===== config.mk =====
export PLATFORM = asap7
export DESIGN_NAME = program_loader
export DESIGN_NICKNAME = d
export VERILOG_FILES = /design/src/rtl/program_loader.sv
export SDC_FILE = /design/constraint.sdc
export NUM_CORES = 1
export LEC_CHECK = 0
export ABC_AREA = 1
export BUFFER_PORTS_ARGS = -buffer_cell BUFx2_ASAP7_75t_R
export CORE_ASPECT_RATIO = 0.6
export CORE_MARGIN = 1
export CORE_UTILIZATION = 30
export CORNER = BC
export CTS_BUF_LIST = BUFx8_ASAP7_75t_R
export CTS_CLUSTER_SIZE = 10
export DETAILED_ROUTE_END_ITERATION = 6
export SYNTH_ARGS = -nofsm -noshare
export SYNTH_HDL_FRONTEND = slang
export SYNTH_SLANG_ARGS = --single-unit

===== constraint.sdc =====
# times in ps, capacitances in fF
create_clock -name clk -period 626 [get_ports clk]
set_input_delay 31.3 -clock clk [delete_from_list [all_inputs] [get_ports clk]]
set_output_delay 31.3 -clock clk [all_outputs]
set_load 10 [all_outputs]

===== src/rtl/program_loader.sv =====
// program_loader: boot-time frame receiver that fills program memory with
// 16-bit words and releases the CPU only after a frame's checksum matches.
// Frame: SYNC, LEN_HI, LEN_LO, LEN x {word_hi, word_lo}, CHK.
// MAX_WORDS must not exceed 65535, so the 16-bit word counter never wraps.
module program_loader #(
  parameter logic [7:0]  SYNC_BYTE      = 8'hA5,
  parameter int unsigned MAX_WORDS      = 256,
  parameter int unsigned TIMEOUT_CYCLES = 100000
) (
  input  logic        clk,
  input  logic        rst,
  input  logic [7:0]  in_data,
  input  logic        in_valid,
  output logic        in_ready,
  input  logic        restart,
  output logic        prog_we,
  output logic [15:0] prog_addr,
  output logic [15:0] prog_wdata,
  output logic        cpu_run,
  output logic        busy,
  output logic        done,
  output logic [1:0]  error_code,
  output logic [15:0] word_count
);

  // Timer is at least 17 bits wide so the default 100000-cycle limit fits.
  localparam int unsigned TMR_W = ($clog2(TIMEOUT_CYCLES) > 17) ? $clog2(TIMEOUT_CYCLES) : 17;
  localparam logic [TMR_W-1:0] TMR_LAST = TMR_W'(TIMEOUT_CYCLES - 1);
  localparam logic [15:0]      MAX_LEN  = 16'(MAX_WORDS);

  localparam logic [1:0] ERR_NONE    = 2'b00;
  localparam logic [1:0] ERR_LEN     = 2'b01;
  localparam logic [1:0] ERR_CHK     = 2'b10;
  localparam logic [1:0] ERR_TIMEOUT = 2'b11;

  typedef enum logic [3:0] {
    S_IDLE    = 4'd0,
    S_LEN_HI  = 4'd1,
    S_LEN_LO  = 4'd2,
    S_DATA_HI = 4'd3,
    S_DATA_LO = 4'd4,
    S_CHECK   = 4'd5,
    S_EVAL    = 4'd6,
    S_RUN     = 4'd7,
    S_ERROR   = 4'd8
  } state_t;

  state_t            state_q,      state_d;
  logic [7:0]        len_hi_q,     len_hi_d;
  logic [15:0]       len_q,        len_d;
  logic [7:0]        data_hi_q,    data_hi_d;
  logic [7:0]        acc_q,        acc_d;
  logic [7:0]        rx_chk_q,     rx_chk_d;
  logic [TMR_W-1:0]  timer_q,      timer_d;
  logic [15:0]       word_count_q, word_count_d;
  logic              prog_we_q,    prog_we_d;
  logic [15:0]       prog_addr_q,  prog_addr_d;
  logic [15:0]       prog_wdata_q, prog_wdata_d;
  logic              cpu_run_q,    cpu_run_d;
  logic              done_q,       done_d;
  logic              busy_q,       busy_d;
  logic [1:0]        err_q,        err_d;

  logic              ready_int;
  logic              accept;
  logic              in_frame;
  logic [15:0]       len_rx;
  logic [15:0]       word_count_inc;

  // The loader takes bytes in every state except EVAL, RUN and ERROR.
  assign ready_int = (state_q == S_IDLE)    || (state_q == S_LEN_HI)  ||
                     (state_q == S_LEN_LO)  || (state_q == S_DATA_HI) ||
                     (state_q == S_DATA_LO) || (state_q == S_CHECK);
  assign accept    = in_valid && ready_int;

  // States in which the inter-byte idle timer runs.
  assign in_frame  = (state_q == S_LEN_HI)  || (state_q == S_LEN_LO) ||
                     (state_q == S_DATA_HI) || (state_q == S_DATA_LO) ||
                     (state_q == S_CHECK);

  assign len_rx         = {len_hi_q, in_data};
  assign word_count_inc = word_count_q + 16'd1;

  // Next-state and datapath: restart wins, then the per-state byte handling,
  // then the idle timeout (which only fires when no byte arrives).
  always_comb begin
    state_d      = state_q;
    len_hi_d     = len_hi_q;
    len_d        = len_q;
    data_hi_d    = data_hi_q;
    acc_d        = acc_q;
    rx_chk_d     = rx_chk_q;
    timer_d      = timer_q;
    word_count_d = word_count_q;
    prog_we_d    = 1'b0;
    prog_addr_d  = prog_addr_q;
    prog_wdata_d = prog_wdata_q;
    cpu_run_d    = cpu_run_q;
    done_d       = done_q;
    busy_d       = busy_q;
    err_d        = err_q;

    if (restart) begin
      // Any byte offered this cycle is dropped.
      state_d   = S_IDLE;
      cpu_run_d = 1'b0;
      done_d    = 1'b0;
      busy_d    = 1'b0;
      err_d     = ERR_NONE;
      timer_d   = '0;
    end else begin
      // Timer clears on every accepted byte and idles at zero outside a frame.
      if (accept || !in_frame) begin
        timer_d = '0;
      end else begin
        timer_d = timer_q + 1'b1;
      end

      case (state_q)
        S_IDLE: begin
          if (accept && (in_data == SYNC_BYTE)) begin
            acc_d        = 8'h00;
            word_count_d = 16'd0;
            err_d        = ERR_NONE;
            busy_d       = 1'b1;
            state_d      = S_LEN_HI;
          end
        end

        S_LEN_HI: begin
          if (accept) begin
            len_hi_d = in_data;
            acc_d    = acc_q ^ in_data;
            state_d  = S_LEN_LO;
          end
        end

        S_LEN_LO: begin
          if (accept) begin
            len_d = len_rx;
            acc_d = acc_q ^ in_data;
            if ((len_rx == 16'd0) || (len_rx > MAX_LEN)) begin
              err_d   = ERR_LEN;
              busy_d  = 1'b0;
              state_d = S_ERROR;
            end else begin
              state_d = S_DATA_HI;
            end
          end
        end

        S_DATA_HI: begin
          if (accept) begin
            data_hi_d = in_data;
            acc_d     = acc_q ^ in_data;
            state_d   = S_DATA_LO;
          end
        end

        S_DATA_LO: begin
          if (accept) begin
            acc_d        = acc_q ^ in_data;
            prog_we_d    = 1'b1;
            prog_addr_d  = word_count_q;
            prog_wdata_d = {data_hi_q, in_data};
            word_count_d = word_count_inc;
            state_d      = (word_count_inc == len_q) ? S_CHECK : S_DATA_HI;
          end
        end

        S_CHECK: begin
          if (accept) begin
            rx_chk_d = in_data;
            state_d  = S_EVAL;
          end
        end

        S_EVAL: begin
          busy_d = 1'b0;
          if (rx_chk_q == acc_q) begin
            cpu_run_d = 1'b1;
            done_d    = 1'b1;
            state_d   = S_RUN;
          end else begin
            err_d   = ERR_CHK;
            state_d = S_ERROR;
          end
        end

        S_RUN: begin
          state_d = S_RUN;
        end

        S_ERROR: begin
          state_d = S_ERROR;
        end

        default: begin
          state_d = S_IDLE;
        end
      endcase

      // A stalled frame aborts once the idle count reaches its limit.
      if (in_frame && !accept && (timer_q == TMR_LAST)) begin
        err_d   = ERR_TIMEOUT;
        busy_d  = 1'b0;
        state_d = S_ERROR;
      end
    end
  end

  // State and datapath registers; reset also cancels a pending write strobe.
  always_ff @(posedge clk or negedge rst) begin
    if (!rst) begin
      state_q      <= S_IDLE;
      len_hi_q     <= 8'h00;
      len_q        <= 16'd0;
      data_hi_q    <= 8'h00;
      acc_q        <= 8'h00;
      rx_chk_q     <= 8'h00;
      timer_q      <= '0;
      word_count_q <= 16'd0;
      prog_we_q    <= 1'b0;
      prog_addr_q  <= 16'd0;
      prog_wdata_q <= 16'd0;
      cpu_run_q    <= 1'b0;
      done_q       <= 1'b0;
      busy_q       <= 1'b0;
      err_q        <= ERR_NONE;
    end else begin
      state_q      <= state_d;
      len_hi_q     <= len_hi_d;
      len_q        <= len_d;
      data_hi_q    <= data_hi_d;
      acc_q        <= acc_d;
      rx_chk_q     <= rx_chk_d;
      timer_q      <= timer_d;
      word_count_q <= word_count_d;
      prog_we_q    <= prog_we_d;
      prog_addr_q  <= prog_addr_d;
      prog_wdata_q <= prog_wdata_d;
      cpu_run_q    <= cpu_run_d;
      done_q       <= done_d;
      busy_q       <= busy_d;
      err_q        <= err_d;
    end
  end

  assign in_ready   = ready_int;
  assign prog_we    = prog_we_q;
  assign prog_addr  = prog_addr_q;
  assign prog_wdata = prog_wdata_q;
  assign cpu_run    = cpu_run_q;
  assign busy       = busy_q;
  assign done       = done_q;
  assign error_code = err_q;
  assign word_count = word_count_q;

endmodule


==> flow_metrics.tcl, run 1 <==
set metrics [dict create \
    utilization 0.347 \
    io_pins 67 \
    wirelength_um 2090 \
    tritoncts "built" \
    clock_skew_ps 3.29 \
    slew_headroom 0.182 \
    final_nets 946 \
    pwr-share-comb 0.434 \
    startpoint_type "flip-flop" \
    drt_iter0_drc 158 \
    seqPwrFrac 0.350 \
    holdBufCountCts 0 \
    vias 7027 \
    setup_viol 0 \
    cp_data_arrival_time_ps 362 \
    internal-power_uw 724 \
    rows 53 \
    clock_latency_ps 48 \
    firstDrtPassIters 3 \
    grt-ovfl-total 0 \
    cts.clk_slew.worst_paths_ps 12 \
    netlist_area_sq_um 104 \
    final_max_slew_viol_count 0 \
    crit_buf_inv 1 \
    die_h_um 16.4 \
    critPathKind "flip-flop to flip-flop" \
    required_ps 659 \
    switching_share 0.425 \
    num-fill-cells 1646 \
    path_common_cell "AND2x2" \
    cellLeakagePower_uw 0.0607 \
    path_delay_family "simple AND/OR/NAND/NOR gates" \
    rsz0062_at_grt "no" \
    switching_power_uw 535 \
    cts_setup_buffers 0 \
    fmax_mhz 3050 \
    min_path_type "input port to asynchronous set/reset pin" \
    die_area_sq_um 428 \
    antennaDiodeCount 0 \
    clkPwrFrac 0.216 \
    min_period_over_period 0.524 \
    io_buffers 66 \
    cts-resized-gates 0 \
    power.density_mw_per_mm2 10500 \
    status "complete, no violations" \
    cp_slowest_cell "AND2x2" \
    dieWidth_um 26.1 \
    first_global_vias 6143 \
    drv_cap 0 \
    area_growth_pct 14.5 \
    globalplace.congestion 0.558 \
    setup_tns_ps 0 \
    wl_per_cell_um 1.98 \
    ys_ff_latch 122 \
    viasPerCell 6.67 \
    antenna_left 0 \
    end_kind "flip-flop" \
    start_util 0.303 \
    max_stage_delay_ps 74 \
    cts_buffers 17 \
    finalCriticalPeriod_ps 328 \
    h-tree-depth 4 \
    grt_max_degree 65 \
    synth.avg_cell_area_sq_um 0.137 \
    ys_warn_count 1 \
    hold_viol_final 0 \
    grt_pass1_wl_um 3270 \
    yosysSeqAreaShare 0.444 \
    core_area_sq_um 344 \
    synth_cell_type_count 30 \
    drc_errors 0 \
    grtUsageTotal 0.0610 \
    cts_buffer_depth 2 \
    crit_fanout 64 \
    worstPathCellList "INVx1 -> NOR2x1 -> AND2x2 -> AND2x2 -> NAND2x1 -> OA21x2" \
    syn_inst 759 \
    cts_root_buffer "BUFx8" \
    layout-drive-gt1-share 0.213 \
    tightest_slew_ps 262 \
    vdd.ir_drop.worst_mv 2.25 \
    dp_hpwl_um 1540 \
    clock-sinks 122 \
]
==> power by group through the flow <==
| stage | Clock, uW | Combinational [uW] | Sequential (uW) |
|---|---|---|---|
| final | 272 | 547 | 441 |
| after global routing | 287 | 570 | 446 |
| after floorplan | 0 | 484 | 434 |
| after global placement | 0 | 545 | 446 |
| after CTS | 276 | 549 | 441 |
| after detailed placement | 0 | 548 | 445 |
==> final timing paths <==
check | slack, ps | cells after the start | endpoint | start
max reg2reg | 298 | 6 | prog_wdata[9]$_DFFE_PN0P_ | state_q[3]$_DFFE_PN0P_
max | 298 | 6 | prog_wdata[9]$_DFFE_PN0P_ | state_q[3]$_DFFE_PN0P_
min reg2reg | 42 | 1 | len_q[12]$_DFFE_PN0P_ | len_hi_q[4]$_DFFE_PN0P_
max in group asynchronous | 505 | 2 | timer_q[1]$_DFF_PN0_ | rst
min | 2 | 1 | prog_addr[1]$_DFFE_PN0P_ | rst
min in group clk | 6 | 2 | prog_wdata[5]$_DFFE_PN0P_ | in_data[5]
==> stage by stage <==
step	area, sq um	setup WS (ps)	hold WS (ps)	total power (uW)	std cells
detailed placement	115	318	42.8	993	1021
finish	119	298	1.83	1260	1053
global placement	115	327	42.7	991	1021
CTS	119	320	3.54	1270	1053
floorplan	109	376	14.4	917	880
global route	119	285	3.60	1300	1053
==> area by class of cell <==
type                       instances  area, sq um  area share
tie                              122         5.34      0.0447
sequential                       122         46.2       0.387
multi-input combinational        491         50.2       0.421
clock inverter                    14         1.36      0.0114
inverter                         113         5.03      0.0421
timing repair buffer              67         4.91      0.0412
clock buffer                      18         3.15      0.0264
tap                              106         3.09      0.0259
==> synthesized netlist by cell type (all sizes together) <==
master / n / area, sq um
XNOR2: 10 / 1.60
NAND3: 13 / 2.08
DFFASRHQN: 122 / 46.2
AND4: 16 / 1.63
NOR2: 100 / 9.16
INV: 113 / 5.03
NOR3: 7 / 1.12
OR3: 9 / 0.787
BUF: 32 / 2.65
AOI22: 1 / 0.146
NAND2: 98 / 8.86
OR4: 8 / 0.816
OR5: 1 / 0.117
AND3: 34 / 2.97
OA21: 33 / 3.37
AOI21: 20 / 2.33
OAI21: 34 / 3.97
AND2: 16 / 1.40
AND5: 1 / 0.117
XOR2: 25 / 4.02
AO21: 64 / 5.63
TIEHI: 1 / 0.0437
OR2: 1 / 0.0875
==> registers in the layout (all words and copies together) (netlist names), 8 cells and up <==
name and flops:
timer_q 17, len_q 16, prog_addr 16, prog_wdata 16, word_count 16, acc_q 8, data_hi_q 8, len_hi_q 8
rx_chk_q 8
==> routing by layer <==
| layer | up-vias | track usage | routed length, um |
|---|---|---|---|
| M1 | 2638 | - | - |
| M2 | 4008 | 0.175 | 1050 |
| M3 | 339 | 0.0929 | 817 |
| M4 | 42 | 0.0224 | 176 |
| M5 | 0 | 0.0134 | 47 |
| M6 | 0 | 0 | 0 |
| M7 | - | 0 | 0 |
==> kinds of logic (layout without fill, tap and decap cells) <==
family | Yosys count | in the layout | synth area share
simple gates | 304 | 304 | 0.280
compound gates | 152 | 152 | 0.148
buf+inv | 145 | 212 | 0.0737
flops | 122 | 122 | 0.444
xor+xnor | 35 | 35 | 0.0540
other cells | 1 | 122 | 0.000420
==> layout by cell type, fill, tap and decap left out, types with 24 or more instances in the layout <==
cell type,count
AND3x1,34
NAND2x1,93
TIEHIx1,122
INVx1,108
DFFASRHQNx1,122
NOR2x1,93
AO21x1,62
OAI21x1,34
OA21x2,33
BUFx2,65
XOR2x2,24
No activity file was read; power rests on OpenSTA's default activity.
==> run 2: changes to the inputs <==
==> constraint.sdc (replaced) <==
# times in ps, capacitances in fF
create_clock -name clk -period 300 [get_ports clk]
set_input_delay 15 -clock clk [delete_from_list [all_inputs] [get_ports clk]]
set_output_delay 15 -clock clk [all_outputs]
set_load 10 [all_outputs]
==> flow_metrics.tcl, run 2 (synthesized netlist as in run 1, its figures left out) <==
set metrics [dict create \
    clock-sinks 122 \
    core_area_sq_um 344 \
    start_util 0.303 \
    power.density_mw_per_mm2 21800 \
    fmax_mhz 3890 \
    end_kind "flip-flop" \
    die_area_sq_um 428 \
    layout-drive-gt1-share 0.243 \
    dieWidth_um 26.1 \
    regToRegSetupSlack_ps 43 \
    dr_wl_m4_um 217 \
    vdd.ir_drop.worst_mv 4.36 \
    holdBufCountCts 19 \
    tightest_slew_ps 146 \
    min_period_over_period 0.858 \
    critPathKind "flip-flop to flip-flop" \
    rsz0062_at_grt "no" \
    die_h_um 16.4 \
    crit_fanout 7 \
    dp.cells 1032 \
    cellLeakagePower_uw 0.0634 \
    path_delay_family "simple AND/OR/NAND/NOR gates" \
    firstDrtPassIters 3 \
    dp_hpwl_um 1610 \
    r2r_start "word_count[2]$_DFFE_PN0P_" \
    worst_r2r_endpoint "state_q[2]$_DFFE_PN0P_" \
    crit_buf_inv 0 \
    stdcell_area_sq_um 123 \
    grt_max_degree 73 \
    wirelength_um 2200 \
    io_buffers 66 \
    placed_area_sq_um 116 \
    grt-ovfl-total 0 \
    clock_skew_ps 9.37 \
    max_stage_delay_ps 57 \
    min_path_type "input port to asynchronous set/reset pin" \
    cts_setup_buffers 0 \
    final_cells 1090 \
    worstPathCellList "NOR2x1 -> NAND2x2 -> NOR2x2 -> AND2x2 -> NOR2x1 -> XOR2x2 -> AND2x2 -> NAND2x1 -> NOR2x1 -> AOI21x1 -> OAI21x1" \
    antenna_left 0 \
    final_cell_mix "DFFASRHQNx1, TIEHIx1, INVx1" \
    wl_per_cell_um 2.02 \
    wl_m3_um 869 \
    cp_slowest_cell "DFFASRHQNx1" \
    cts_buffer_depth 2 \
    first_global_vias 6384 \
    setup_viol 0 \
    startpoint_type "flip-flop" \
    wl_m2_um 1070 \
    rows 53 \
    cts.clk_slew.worst_paths_ps 13 \
    cts-resized-gates 0 \
    finalCriticalPeriod_ps 257 \
    clock_latency_ps 54 \
    final_nets 983 \
    tritoncts "built" \
    vias 7129 \
    power_uw 2670 \
    setup_tns_ps 0 \
    grt_pass1_wl_um 3440 \
    final_max_slew_viol_count 0 \
    regMostFlops "timer_q" \
    drt_iter0_drc 199 \
    hold_viol_final 0 \
    drc_errors 0 \
    grtUsageTotal 0.0644 \
    largest_reg_flops 17 \
    slew_headroom 0.545 \
    io_pins 67 \
    reg2regPathDepth 11 \
    area_growth_pct 17.6 \
    viasPerCell 6.54 \
    cts_buffers 17 \
    status "complete, no violations" \
    h-tree-depth 4 \
    cts_root_buffer "BUFx8" \
    cp_data_arrival_time_ps 291 \
    path_common_cell "NOR2x1" \
    antennaDiodeCount 0 \
    globalplace.congestion 0.572 \
    drv_cap 0 \
    required_ps 334 \
]
==> run 2: layout make-up <==
| class | count | area, sq um |
|---|---|---|
| Clock buffer | 19 | 3.32 |
| Clock inverter | 13 | 1.33 |
| Fill cell | 1660 | 221 |
| Inverter | 113 | 5.03 |
| Multi-Input combinational cell | 491 | 50.2 |
| Sequential cell | 122 | 46.2 |
| Tap cell | 106 | 3.09 |
| Tie cell | 122 | 5.34 |
| Timing Repair Buffer | 104 | 7.95 |
==> run 2: per-stage QoR <==
step           hold WS (ps)  setup slack [ps]   util
6_report               7.16              42.7  0.356
5_1_grt                6.18              33.6  0.356
4_1_cts               0.293              45.2  0.355
3_3_place_gp           22.7              50.4  0.337
2_1_floorplan         -1.90              50.3      -
3_5_place_dp           22.8              48.7  0.337
==> run 2: worst max path at each step <==
| stage | start | endpoint | slack, ps | cells past startpoint |
|---|---|---|---|---|
| 2_1_floorplan | word_count[2]$_DFFE_PN0P_ | state_q[2]$_DFFE_PN0P_ | 50 | 12 |
| 3_3_place_gp | state_q[3]$_DFFE_PN0P_ | prog_wdata[11]$_DFFE_PN0P_ | 50 | 7 |
| 3_5_place_dp | state_q[1]$_DFFE_PN0P_ | state_q[2]$_DFFE_PN0P_ | 49 | 10 |
| 4_1_cts | word_count[2]$_DFFE_PN0P_ | state_q[2]$_DFFE_PN0P_ | 45 | 11 |
| 5_1_grt | word_count[2]$_DFFE_PN0P_ | state_q[1]$_DFFE_PN0P_ | 34 | 11 |
| 6_report | word_count[2]$_DFFE_PN0P_ | state_q[2]$_DFFE_PN0P_ | 43 | 11 |
==> run 2: metal layers <==
layer | global-route usage | up-vias | part of all wire
M1 | - | 2712 | -
M2 | 0.180 | 4002 | 0.49
M3 | 0.0998 | 359 | 0.40
M4 | 0.0280 | 56 | 0.099
M5 | 0.0117 | 0 | 0.019
M6 | 0 | 0 | 0
M7 | 0 | - | 0
==> run 2: worst min-delay path, cell delays in order <==
cell and delay (ps):
BUFx2 10, BUFx2 11, BUFx2 12, BUFx3 13
BUFx6f 23
==> run 2: power by group <==
part | switching [uW] | internal [uW] | leakage [uW]
sequential | 158 | 757 | 0.0139
clock | 281 | 311 | 0.00372
combinational | 690 | 474 | 0.0458
==> run 3: changes to the inputs <==
--- a/config.mk
+++ b/config.mk
@@ -14,6 +14,7 @@
 export CTS_BUF_LIST = BUFx8_ASAP7_75t_R
 export CTS_CLUSTER_SIZE = 10
 export DETAILED_ROUTE_END_ITERATION = 6
+export REMOVE_ABC_BUFFERS = 1
 export SYNTH_ARGS = -nofsm -noshare
 export SYNTH_HDL_FRONTEND = slang
 export SYNTH_SLANG_ARGS = --single-unit
==> flow_metrics.tcl, run 3 (synthesized netlist as in run 1, its figures left out) <==
set metrics [dict create \
    firstDrtPassIters 4 \
    dp.cells 1032 \
    core_area_sq_um 344 \
    crit_fanout 21 \
    first_global_vias 6330 \
    finalCriticalPeriod_ps 267 \
    cts.clk_slew.worst_paths_ps 12 \
    cts_setup_buffers 0 \
    slew_headroom 0.611 \
    regMostFlops "timer_q" \
    tritoncts "built" \
    min_path_type "input port to flip-flop" \
    seqPwrFrac 0.342 \
    wirelength_um 2160 \
    area_growth_pct 16.8 \
    final_cells 1083 \
    clock_latency_ps 48 \
    fmax_mhz 3750 \
    rows 53 \
    power.density_mw_per_mm2 21900 \
    io_buffers 66 \
    switching_share 0.417 \
    final_nets 976 \
    vdd.ir_drop.worst_mv 4.87 \
    final_max_slew_viol_count 0 \
    cts_buffer_depth 2 \
    clock_skew_ps 2.91 \
    grtUsageTotal 0.0636 \
    switching_power_uw 1110 \
    drv_cap 0 \
    end_kind "flip-flop" \
    setup_viol 0 \
    clkPwrFrac 0.218 \
    critPathKind "flip-flop to flip-flop" \
    start_util 0.303 \
    wl_per_cell_um 1.99 \
    min_period_over_period 0.890 \
    whs_ps 3.08 \
    setup_tns_ps 0 \
    grt-ovfl-total 0 \
    antenna_left 0 \
    required_ps 332 \
    drt_iter0_drc 182 \
    power_uw 2660 \
    dp_hpwl_um 1580 \
    h-tree-depth 4 \
    clock-sinks 122 \
    grt_max_degree 52 \
    die_area_sq_um 428 \
    status "complete, no violations" \
    vias 7077 \
    die_h_um 16.4 \
    antennaDiodeCount 0 \
    viasPerCell 6.53 \
    globalplace.congestion 0.563 \
    largest_reg_flops 17 \
    layout-drive-gt1-share 0.237 \
    hold_viol_final 0 \
    cp_data_arrival_time_ps 299 \
    dieWidth_um 26.1 \
    final_cell_mix "DFFASRHQNx1, TIEHIx1, INVx1" \
    drc_errors 0 \
    io_pins 67 \
    tightest_slew_ps 125 \
    utilization 0.354 \
    grt_pass1_wl_um 3390 \
    startpoint_type "flip-flop" \
    pwr-share-comb 0.439 \
    cellLeakagePower_uw 0.0629 \
    cts_buffers 17 \
    rsz0062_at_grt "no" \
    cts_root_buffer "BUFx8" \
    internal-power_uw 1550 \
]
run 3: changes by cell type in the layout (fill, tap and decap cells not counted), sizes merged:
cell and change:
BUF -6, CKINVDC -1
run 3: final timing paths:
kind | start | endpoint | slack [ps] | cells after the start
max in group asynchronous | rst | rx_chk_q[2]$_DFFE_PN0P_ | 234 | 5
min | in_data[4] | prog_wdata[4]$_DFFE_PN0P_ | 3 | 3
max reg2reg | state_q[3]$_DFFE_PN0P_ | acc_q[0]$_DFFE_PN0P_ | 33 | 9
min reg2reg | len_q[14]$_DFFE_PN0P_ | len_q[14]$_DFFE_PN0P_ | 42 | 1
max | state_q[3]$_DFFE_PN0P_ | acc_q[0]$_DFFE_PN0P_ | 33 | 9
min in group asynchronous | rst | prog_addr[0]$_DFFE_PN0P_ | 12 | 5
run 3: final cells by class:
class / instances / area [sq um]
repair buffers: 97 / 7.38
fillers: 1623 / 222
multi-input cells: 491 / 50.2
tie cells: 122 / 5.34
well taps: 106 / 3.09
clock buffers: 20 / 3.50
inverters: 113 / 5.03
clock inverters: 12 / 0.889
flip-flops and latches: 122 / 46.2
run 3: worst max-delay path, stage by stage, from the launching register on:
cell         delay (ps)
DFFASRHQNx1          54
INVx1                22
NOR2x1               18
AND2x2               43
INVx1                12
AO21x1               18
AND2x2               14
NAND2x1              26
INVx2                27
OAI21x1              13
run 3: power by group through the flow:
stage	logic [uW]	clock network, uW	registers [uW]
6_report	1170	581	911
5_1_grt	1220	612	923
4_1_cts	1170	591	912
3_5_place_dp	1160	0	921
3_3_place_gp	1160	0	922
2_1_floorplan	978	0	908
run 3: through the flow:
| stage | setup slack, ps | area [sq um] |
|---|---|---|
| final | 33.1 | 122 |
| after global routing | 25.1 | 122 |
| after CTS | 36.9 | 122 |
| after detailed placement | 39.6 | 116 |
| after global placement | 36.0 | 116 |
| after floorplan | 13.8 | 107 |
run 3: layer usage:
metal  vias to the layer above  GRT usage  wire [um]
M1                        2698          -          -
M2                        4024      0.177       1080
M3                         305     0.0993        860
M4                          50     0.0250        172
M5                           0     0.0154         49
M6                           0          0          0
M7                           -          0          0
run 3: what timing repair did:
item	4_1_cts	5_1_grt
hold buffers	18	1
setup endpoints to repair	0	0
gates resized for setup	0	0
hold endpoints to repair	72	1
